--- src/rtl/vga_pattern_gen.sv ---
// vga_pattern_gen: parametrised VGA timing and four-mode test-pattern generator.
// Ports: CLOCK_50/RESET_N (async, active low) in; MODE selects the pattern and is
// sampled at frame wrap only; VGA_R/G/B colour data, VGA_CLK pixel clock,
// VGA_BLANK (1 = visible), VGA_HS/VGA_VS syncs, and FRAME_START, a one-cycle
// pulse when the counters wrap to (0,0).
module vga_pattern_gen #(
  parameter int H_ACTIVE = 640,
  parameter int H_FP = 16,
  parameter int H_SYNC = 96,
  parameter int H_BP = 48,
  parameter int V_ACTIVE = 480,
  parameter int V_FP = 10,
  parameter int V_SYNC = 2,
  parameter int V_BP = 33,
  parameter bit HS_POL = 1'b0,
  parameter bit VS_POL = 1'b0,
  parameter int CLK_DIV = 2,
  parameter int COLOR_W = 10,
  parameter int CHK_BIT = 5
) (
  input  logic               CLOCK_50,
  input  logic               RESET_N,
  input  logic [1:0]         MODE,
  output logic [COLOR_W-1:0] VGA_R,
  output logic [COLOR_W-1:0] VGA_G,
  output logic [COLOR_W-1:0] VGA_B,
  output logic               VGA_CLK,
  output logic               VGA_BLANK,
  output logic               VGA_HS,
  output logic               VGA_VS,
  output logic               FRAME_START
);
  localparam int H_TOTAL = H_ACTIVE + H_FP + H_SYNC + H_BP;
  localparam int V_TOTAL = V_ACTIVE + V_FP + V_SYNC + V_BP;
  // Counters are wide enough for the totals and for the fixed bit taps (bit 6, [7:0], CHK_BIT).
  localparam int CW_T = $clog2(H_TOTAL) > $clog2(V_TOTAL) ? $clog2(H_TOTAL) : $clog2(V_TOTAL);
  localparam int CW_C = CHK_BIT + 1 > 8 ? CHK_BIT + 1 : 8;
  localparam int CW = CW_T > CW_C ? CW_T : CW_C;
  localparam int DW = $clog2(CLK_DIV);
  localparam int BAR_W = H_ACTIVE / 8;
  localparam int BW = BAR_W > 1 ? $clog2(BAR_W) : 1;
  localparam logic [CW-1:0] H_LAST = CW'(H_TOTAL - 1);
  localparam logic [CW-1:0] V_LAST = CW'(V_TOTAL - 1);
  localparam logic [CW-1:0] H_VIS = CW'(H_ACTIVE);
  localparam logic [CW-1:0] V_VIS = CW'(V_ACTIVE);
  localparam logic [CW-1:0] HS_BEG = CW'(H_ACTIVE + H_FP);
  localparam logic [CW-1:0] HS_END = CW'(H_ACTIVE + H_FP + H_SYNC);
  localparam logic [CW-1:0] VS_BEG = CW'(V_ACTIVE + V_FP);
  localparam logic [CW-1:0] VS_END = CW'(V_ACTIVE + V_FP + V_SYNC);
  localparam logic [DW-1:0] DIV_LAST = DW'(CLK_DIV - 1);
  localparam logic [DW-1:0] DIV_HALF = DW'(CLK_DIV / 2);
  localparam logic [BW-1:0] BAR_LAST = BW'(BAR_W - 1);
  localparam logic [COLOR_W-1:0] FULL = '1;

  logic [DW-1:0] div_cnt, div_nxt;
  logic pix_ce, h_wrap, v_wrap, vis, hs_on, vs_on, bar_on;
  logic [CW-1:0] h_cnt, v_cnt;
  logic [BW-1:0] bar_pos;
  logic [3:0] bar_idx;
  logic [1:0] mode_q;
  logic [7:0] frame_cnt, scroll;
  logic [COLOR_W-1:0] r_n, g_n, b_n;

  assign pix_ce = div_cnt == DIV_LAST;
  assign div_nxt = pix_ce ? '0 : div_cnt + DW'(1);
  assign h_wrap = h_cnt == H_LAST;
  assign v_wrap = v_cnt == V_LAST;
  assign vis = h_cnt < H_VIS && v_cnt < V_VIS;
  assign hs_on = h_cnt >= HS_BEG && h_cnt < HS_END;
  assign vs_on = v_cnt >= VS_BEG && v_cnt < VS_END;
  assign scroll = h_cnt[7:0] + frame_cnt;
  // bar_idx saturates at 8, which covers the black remainder beyond 8 bars.
  assign bar_on = !bar_idx[3];

  always_comb begin
    r_n = '0;
    g_n = '0;
    b_n = '0;
    case (mode_q)
      2'd0: begin
        r_n = v_cnt[6] ? FULL : '0;
        g_n = h_cnt[6] ? FULL : '0;
        b_n = (h_cnt[6] && v_cnt[6]) ? FULL :
              (!h_cnt[6] && !v_cnt[6]) ? COLOR_W'(v_cnt[5:0]) << (COLOR_W - 6) : '0;
      end
      // Bar order white, yellow, cyan, green, magenta, red, blue, black falls out of the index bits.
      2'd1: begin
        r_n = {COLOR_W{bar_on & ~bar_idx[1]}};
        g_n = {COLOR_W{bar_on & ~bar_idx[2]}};
        b_n = {COLOR_W{bar_on & ~bar_idx[0]}};
      end
      2'd2: begin
        r_n = {COLOR_W{h_cnt[CHK_BIT] ^ v_cnt[CHK_BIT]}};
        g_n = {COLOR_W{h_cnt[CHK_BIT] ^ v_cnt[CHK_BIT]}};
        b_n = {COLOR_W{h_cnt[CHK_BIT] ^ v_cnt[CHK_BIT]}};
      end
      default: begin
        r_n = COLOR_W'(scroll) << (COLOR_W - 8);
        g_n = COLOR_W'(v_cnt[7:0]) << (COLOR_W - 8);
      end
    endcase
  end

  // VGA_CLK follows the upper half of the divider so pix_ce lands while it is high.
  always_ff @(posedge CLOCK_50 or negedge RESET_N)
    if (!RESET_N) begin
      div_cnt <= '0;
      VGA_CLK <= 1'b0;
      FRAME_START <= 1'b0;
    end else begin
      div_cnt <= div_nxt;
      VGA_CLK <= div_nxt >= DIV_HALF;
      FRAME_START <= pix_ce && h_wrap && v_wrap;
    end

  always_ff @(posedge CLOCK_50 or negedge RESET_N)
    if (!RESET_N) begin
      h_cnt <= '0;
      v_cnt <= '0;
      bar_pos <= '0;
      bar_idx <= '0;
      mode_q <= 2'd0;
      frame_cnt <= 8'd0;
    end else if (pix_ce) begin
      h_cnt <= h_wrap ? '0 : h_cnt + CW'(1);
      bar_pos <= (h_wrap || bar_pos == BAR_LAST) ? '0 : bar_pos + BW'(1);
      bar_idx <= h_wrap ? 4'd0 : (bar_pos == BAR_LAST && bar_on) ? bar_idx + 4'd1 : bar_idx;
      if (h_wrap) v_cnt <= v_wrap ? '0 : v_cnt + CW'(1);
      if (h_wrap && v_wrap) begin
        mode_q <= MODE;
        frame_cnt <= frame_cnt + 8'd1;
      end
    end

  always_ff @(posedge CLOCK_50 or negedge RESET_N)
    if (!RESET_N) begin
      VGA_R <= '0;
      VGA_G <= '0;
      VGA_B <= '0;
      VGA_BLANK <= 1'b0;
      VGA_HS <= ~HS_POL;
      VGA_VS <= ~VS_POL;
    end else if (pix_ce) begin
      VGA_R <= vis ? r_n : '0;
      VGA_G <= vis ? g_n : '0;
      VGA_B <= vis ? b_n : '0;
      VGA_BLANK <= vis;
      VGA_HS <= hs_on ? HS_POL : ~HS_POL;
      VGA_VS <= vs_on ? VS_POL : ~VS_POL;
    end
endmodule

--- config.mk ---
export PLATFORM = asap7
export DESIGN_NAME = vga_pattern_gen
export DESIGN_NICKNAME = d
export VERILOG_FILES = /design/src/rtl/vga_pattern_gen.sv
export SDC_FILE = /design/constraint.sdc
export NUM_CORES = 1
export LEC_CHECK = 0
export BUFFER_PORTS_ARGS = -buffer_cell BUFx2_ASAP7_75t_R
export CORE_UTILIZATION = 55
export CORNER = BC
export CTS_BUF_LIST = BUFx4_ASAP7_75t_R
export CTS_CLUSTER_SIZE = 30
export DETAILED_ROUTE_END_ITERATION = 12
export PLACE_DENSITY_LB_ADDON = 0.15
export SYNTH_ARGS = -nofsm -noshare
export SYNTH_HDL_FRONTEND = slang
export SYNTH_SLANG_ARGS = --single-unit
--- constraint.sdc ---
# times in ps, capacitances in fF
create_clock -name CLOCK_50 -period 300 [get_ports CLOCK_50]
set_clock_uncertainty 5 [all_clocks]
set_input_delay 15 -clock CLOCK_50 [delete_from_list [all_inputs] [get_ports CLOCK_50]]
set_output_delay 15 -clock CLOCK_50 [all_outputs]
set_load 2 [all_outputs]
* Word level (Yosys, flattened, before mapping)
Cells that the tools add are included.
Operators by class: add/sub/neg operators 7, order comparisons 7, equal/unequal tests 5, mux-type cells 18, bitwise operators 7, reduce and logical (&&, ||, !) cells 18
Operator list (count):
- $mux W10 | 9
- $pmux W10 S3 | 3
- $add A10 B1 Y10 const B | 2
- $eq A10 B10 Y1 const B | 2
- $lt A10 B10 Y1 const B | 2
- $lt A10 B9 Y1 const B | 2
- $ge A10 B10 Y1 const B | 1
- $ge A10 B9 Y1 const B | 1
- $logic_and A1 B1 Y1 | 9
- $add A8 B1 Y8 const B | 1
- $add A8 B8 Y8 | 1
- $mux W4 | 2
- $add A7 B1 Y7 const B | 1
- $eq A7 B7 Y1 const B | 1
- $mux W7 | 1
- $reduce_and A2 Y1 | 3
- $add A4 B1 Y4 const B | 1
- $and A1 B1 Y1 | 3
- $logic_not A1 Y1 | 3
- $mux W1 | 3
- $not A1 Y1 | 3
- $eq A2 B1 Y1 const B | 1
- $eq A2 B2 Y1 const B | 1
- $logic_not A2 Y1 | 1
- 5 further kinds | 5
Storage, ports and cells: register bits after elaboration 77, input port bits 4, output and inout bits 35, logic and storage cells 77

* Longest topological paths before layout
Gate-level depths: netlist of the first run.
word-level depth 6, mapped depth 8, mapped depth without buffers 7

* Worst setup path before layout of the first run
OpenSTA, ideal clock, no wires.
kind register to register, from reg h_cnt[0], to reg frame_cnt[7], setup time 14.7 ps, data arrival time 233.2 ps, data required time 280.3 ps, path slack 47.2 ps, stages on the path, launching flop included 8, path buffers 2, clock period less this slack 252.8 ps, cell sequence DFFASRHQNx1 BUFx6f OR4x1 OR3x1 OR5x1 BUFx3 OR5x1 XOR2x2
Between the ends: word-level cells in the longest chain between the ends 3
RTL lines:
- from (decl) | RTL line 57 | logic [CW-1:0] h_cnt, v_cnt;
- from (signal assigned) | RTL line 125 | h_cnt <= h_wrap ? '0 : h_cnt + CW'(1);
- $eq A10 B10 Y1 | RTL line 66 | assign h_wrap = h_cnt == H_LAST;
- $logic_and A1 B1 Y1 | RTL line 129 | if (h_wrap && v_wrap) begin
- $reduce_and A2 Y1 (no source line)
- to (signal assigned) | RTL line 131 | frame_cnt <= frame_cnt + 8'd1;
- to (decl) | RTL line 61 | logic [7:0] frame_cnt, scroll;
Every way passes these cells. A chain may end at the register's enable or synchronous reset.

* Final worst setup path of the first run
from reg h_cnt[1], to reg mode_q[1]
Between the ends: word-level cells in the longest chain between the ends 3
RTL lines:
- $eq A10 B10 Y1 | RTL line 66
- $logic_and A1 B1 Y1 | RTL line 129
- $reduce_and A2 Y1 (no source line)
- to (signal assigned) | RTL line 122 | mode_q <= 2'd0;
- to (signal assigned) | RTL line 130 | mode_q <= MODE;
- to (decl) | RTL line 60 | logic [1:0] mode_q;
Every way passes these cells.

==> impl_metrics.csv, run 1 <==
group,metric,value,unit
yosys,synth_comb_area_leader,"compound AO/OA/AOI/OAI gates",
placement,io_buffers,38,
placement,gp_congestion,0.548,
yosys,synth_compound_area_frac,0.181,
clocking,clkTransAtPathRegs,18,ps
timing,fin_setup_tns,0,ps
cells_and_area,n_fill_cell,528,
power,p_int,0.290,mW
timing,worst_pin_slew,133,ps
critical_path,critPathCaptureType,"flop",
cells_and_area,area_delta_synth_final,15.7,%
power,p_per_area,6620,mW/mm^2
floorplan,start_util,0.563,
power,ir_drop,2.71,mV
timing,fmax,3.78,GHz
outcome,status,"finished, final reports clean",
global_routing,grt_first_pass_wirelength,1.66,mm
yosys,yosys.area_share.simple,0.163,
critical_path,startpoint,"h_cnt[1]",
critical_path,r2r_start,"h_cnt[1]",
floorplan,core_area,101,sq um
power,power,0.437,mW
power,switching_share,0.337,
floorplan,die_w,12.2,microns
clocking,cts_tree,"built",
timing,finalSetupViolCount,0,
critical_path,cp_max_fo,21,
critical_path,worst-r2r-setup-slack,35,ps
flow_run,cap_violations,0,
cells_and_area,antenna_cells,0,
placement,pre_cts_slack,41.9,ps
clocking,cts_root_buffer,"BUFx4",
critical_path,critPathRequiredTime,329,ps
timing,period_share,0.882,
clocking,cts_buffers,9,
route,wl_per_cell,1.77,microns
clocking,cts_setup_buffers,0,
route,wl,998,microns
placement,dp_hpwl,750,microns
floorplan,dieArea,148,sq um
critical_path,critPathArrivalTime,293,ps
route,drc,0,
timing,final_hold_viol_count,0,
floorplan,rows,37,
route,ant_nets,0,
min_path,hold_class,"input port to async pin",
critical_path,start_kind,"flop",
route,drt-initial-drc-count,124,
floorplan,io_pins,39,
cells_and_area,drive_above_1_share,0.336,
critical_path,crit_type,"flop to flop",
timing,max_slew_margin,0.585,
cells_and_area,nNetsFinal,491,
floorplan,die_y,12.2,microns
timing,drv_slew,0,
power,pwr-share-comb,0.044,
yosys,ys_seq_area_frac,0.472,
yosys,synthAdderAreaFrac,0.0105,
global_routing,gr-usage-all-layers,0.0856,
power,leakage,34.4,nW
yosys,ys_types,35,
global_routing,grt_max_degree,40,
timing,fin_crit,265,ps
clocking,insertion_delay,47,ps
power,pwr-share-seq,0.468,
timing,grt_setup_unrepaired,"no",
yosys,synth_area_per_cell,0.153,sq um
route,vias,3750,
clocking,cts.path.max_buffers,2,
timing,worst_slack,35.4,ps
yosys,ys_ff_latch,71,
clocking,cts_sinks,71,
global_routing,overflow,0,
route,drt-vias-per-instance,6.64,
clocking,ctsResizeCount,0,
global_routing,grt_pass1_vias,3475,
yosys,synthesis.area,57.1,sq um
yosys,yosysWarnings,1,
cells_and_area,layout_common_cells,"71 x DFFASRHQNx1, 71 x TIEHIx1, 58 x INVx1",
clocking,cts-htree-levels,3,
yosys,synthCells,374,
power,power_frac_clock,0.489,
yosys,synthXorXnorAreaFrac,0.0928,
route,first_pass_iters,4,
power,power_switching,0.147,mW
## metal layers
metal / up-vias / routed length (microns) / GRT usage
M3: 204 / 497 / 0.173
M6: 0 / 0 / 0
M5: 0 / 25 / 0.0246
M4: 31 / 84 / 0.0192
M1: 1412 / - / -
M2: 2103 / 391 / 0.203
M7: - / 0 / 0
## area by class of cell
cell class	count	area, sq um	share of cell area
Tie cell	71	3.11	0.0471
Multi-Input combinational cell	217	25.5	0.386
Clock buffer	9	0.919	0.0139
Tap cell	74	2.16	0.0327
Timing Repair Buffer	58	4.39	0.0665
Sequential cell	71	26.9	0.408
Inverter	58	2.54	0.0384
Clock inverter	7	0.496	0.00751
## metrics by stage
stage	cell area (sq um)	util	hold WS, ps	cells
final	66.0	0.651	7.09	565
after detailed placement	63.9	0.630	25.2	540
after global routing	66.0	0.651	8.74	565
after CTS	66.0	0.651	8.72	565
after floorplan	60.1	-	-15.8	444
after global placement	63.9	0.630	24.9	540
## cell usage after synthesis, drive strengths merged
cell,number,area share
AOI21,1,0.0020
INV,58,0.044
OR5,6,0.012
DFFASRHQN,71,0.47
OA221,1,0.0041
OAI22,1,0.0026
BUF,27,0.036
OA31,4,0.015
OR4,11,0.020
OR2,11,0.017
OR3,13,0.020
XOR2,16,0.045
AND4,3,0.0054
TIEHI,1,0.00077
OAI21,12,0.025
AND2,16,0.025
NAND2,8,0.012
AOI221,1,0.0036
OA21,7,0.013
OA211,7,0.014
AND3,21,0.032
AO22,1,0.0023
NAND3,2,0.0056
FA,1,0.0036
NOR2,9,0.014
AO21,20,0.031
OA22,6,0.015
XNOR2,17,0.048
AO221,15,0.038
AOI211,1,0.0031
AO211,2,0.0082
MAJ,3,0.0069
AO31,1,0.0041
## logic make-up after synthesis
group	Yosys count
adder cells (fa/ha/maj)	4
AND/OR/NAND/NOR	100
XOR/XNOR	33
buffers and inverters	85
flip-flops	71
AO/OA/AOI/OAI	80
other	1
## power groups by stage
stage               registers [mW]  clock network (mW)  logic, mW
finish                       0.204               0.214     0.0192
global route                 0.204               0.229     0.0208
CTS                          0.204               0.216     0.0189
detailed placement           0.211                   0     0.0169
global placement             0.211                   0     0.0168
floorplan                    0.211                   0    0.00812
## state kept, by name, indices dropped and copies added, names as in the netlist
name	flops
VGA_B	7
mode_q	2
VGA_CLK	1
h_cnt	10
VGA_BLANK	1
FRAME_START	1
bar_pos	7
VGA_R	9
frame_cnt	8
v_cnt	10
VGA_HS	1
VGA_VS	1
VGA_G	9
bar_idx	4
## path summary, 6_finish.rpt
kind                             end  cells past startpoint
max                        mode_q[1]                      7
min                         VGA_G[1]                      3
max reg2reg                mode_q[1]                      7
min reg2reg                VGA_BLANK                      2
max in group asynchronous   h_cnt[0]                      4
min in group CLOCK_50      mode_q[1]                      5
## critical path: stages, from the launching register on
cell and delay (ps):
DFFASRHQNx1 58, OR4x1 43, OR3x1 27, BUFx3 25, OR3x1 42, INVx1 19
AO21x1 16, BUFx2 13
## repair_timing
item | CTS | global route
endpoints found under the setup margin | 0 | 0
endpoints found under the hold margin | 39 | 0
hold buffers | 9 | 0
Note: power is estimated with default switching activity, not from simulation.
==> run 2, diff against run 1 <==
- clock period: 300 -> 240 ps (I/O delays scaled with it)
==> run 2 against run 1 <==
Effect of this change:
- first-iteration DRC count down 28%
- non-clock buffer count up 26
- worst setup slack worse by 31 ps
- register-to-register slack worse by 31 ps
- hold slack worse by 0.29 ps
- combinational power up 34%
- sequential share of layout area down 1.4 points
- final cell count up 4.6%
- core utilization up 2.4 points
==> impl_metrics.csv, run 2 (synthesis gave the netlist of run 1 again) <==
group,metric,value,unit
placement,gp_congestion,0.550,
placement,io_buffers,38,
critical_path,critPathArrivalTime,263,ps
global_routing,grt_pass1_vias,3599,
critical_path,crit_path_frequent_cell,"OR3x1",
timing,fmax,4.25,GHz
timing,max_slew_margin,0.735,
timing,finalSetupViolCount,0,
placement,pre_cts_slack,3.18,ps
critical_path,cpMaxStageDelayCell,"DFFASRHQNx1",
critical_path,cp_max_fo,21,
critical_path,crit_chain,"OR4x1 > OR3x1 > BUFx6f > OR3x1 > INVx1 > AO21x1 > BUFx2",
global_routing,overflow,0,
route,wl,1.07,mm
timing,final_hold_viol_count,0,
timing,drv_slew,0,
global_routing,grt_first_pass_wirelength,1.75,mm
cells_and_area,layout_common_cells,"71 x DFFASRHQNx1, 71 x TIEHIx1, 58 x INVx1",
critical_path,start_kind,"flop",
floorplan,die_y,12.2,microns
power,ir_drop,3.18,mV
power,power_frac_clock,0.499,
timing,worst_pin_slew,84.9,ps
clocking,cts.path.max_buffers,2,
floorplan,die_w,12.2,microns
outcome,status,"finished, final reports clean",
cells_and_area,nNetsFinal,517,
clocking,cts_sinks,71,
power,pwr-share-seq,0.455,
critical_path,worst-r2r-setup-slack,5,ps
critical_path,crit_end,"mode_q[1]",
cells_and_area,final_cells,591,
floorplan,start_util,0.563,
timing,grt_setup_unrepaired,"no",
critical_path,critPathCaptureType,"flop",
critical_path,startpoint,"VGA_CLK",
clocking,insertion_delay,47,ps
clocking,cts_buffers,9,
global_routing,gr-usage-all-layers,0.0916,
floorplan,io_pins,39,
cells_and_area,area_delta_synth_final,19.9,%
min_path,holdPathStages,5,
power,switching_share,0.337,
power,leakage,38.4,nW
route,vias,3887,
cells_and_area,reg_top3,"h_cnt x10, v_cnt x10",
route,drt-initial-drc-count,89,
route,drt-vias-per-instance,6.58,
min_path,hold_class,"input port to flop",
timing,period_share,0.980,
cells_and_area,drive_above_1_share,0.369,
power,p_int,0.372,mW
placement,dp_cells,563,
critical_path,critPathRequiredTime,268,ps
power,power_switching,0.189,mW
route,first_pass_iters,4,
global_routing,grt_max_degree,32,
floorplan,dieArea,148,sq um
clocking,cts_root_buffer,"BUFx4",
critical_path,crit_path_max_incr_delay,49,ps
critical_path,rr_worst_depth,7,
timing,worst_slack,4.91,ps
floorplan,rows,37,
critical_path,crit_type,"flop to flop",
route,drc,0,
clocking,cts-htree-levels,3,
power,p_per_area,8210,mW/mm^2
critical_path,r2r-end,"mode_q[1]",
clocking,clkTransAtPathRegs,18,ps
timing,fin_crit,235,ps
floorplan,core_area,101,sq um
critical_path,r2r_start,"VGA_CLK",
cells_and_area,antenna_cells,0,
placement,dp_hpwl,796,microns
power,pwr-share-comb,0.046,
route,wl_per_cell,1.81,microns
timing,hold_slack,6.79,ps
flow_run,cap_violations,0,
clocking,cts_tree,"built",
route,ant_nets,0,
## run 2: how the worst min path moves through the flow
stage | end | from | slack [ps]
finish | mode_q[0] | MODE[0] | 7
global route | mode_q[1] | MODE[1] | 5
CTS | mode_q[0] | MODE[0] | 6
detailed placement | mode_q[0] | MODE[0] | 22
global placement | mode_q[0] | MODE[0] | 22
floorplan | VGA_HS | RESET_N | -19
## run 2: area by class of cell
type | instances | area [sq um]
tap | 74 | 2.16
tie | 71 | 3.11
multi-input combinational | 217 | 25.5
clock buffer | 10 | 1.02
fill | 538 | 33.0
timing repair buffer | 84 | 6.75
clock inverter | 6 | 0.452
inverter | 58 | 2.54
sequential | 71 | 26.9
## run 2: per-layer routing
metal,vias up,GRT usage,wire [microns]
M6,0,0,0
M5,0,0.0274,24
M2,2186,0.217,411
M4,29,0.0209,99
M3,208,0.184,532
M7,-,0,0
M1,1464,-,-
## run 2: critical path, delay by kind of cell, from the launching register on
family	cells	cell delay (ps)
flops	1	49
buf+inv	3	51
compound gates	1	16
simple gates	3	99
## run 2: what timing repair did
action | 4_1_cts | 5_1_grt
hold buffers | 11 | 0
endpoints found under the setup margin | 1 | 0
hold endpoints to repair | 26 | 0
resized for setup | 0 | 0
setup buffers | 1 | 0
## run 2: metrics by stage
| stage | total power [mW] | cell area (sq um) | utilization | TNS [ps] |
|---|---|---|---|---|
| CTS | 0.563 | 68.4 | 0.675 | 0 |
| global placement | 0.285 | 66.1 | 0.651 | 0 |
| finish | 0.561 | 68.4 | 0.675 | 0 |
| detailed placement | 0.285 | 66.1 | 0.651 | 0 |
| floorplan | 0.273 | 60.1 | - | -14.7 |
| global route | 0.580 | 68.4 | 0.675 | 0 |
## run 2: power groups by stage
stage               Clock [mW]  Sequential (mW)  Combinational (mW)
CTS                      0.282            0.256              0.0253
finish                   0.280            0.255              0.0257
floorplan                    0            0.263              0.0101
detailed placement           0            0.263              0.0217
global placement             0            0.263              0.0216
global route             0.297            0.255              0.0278
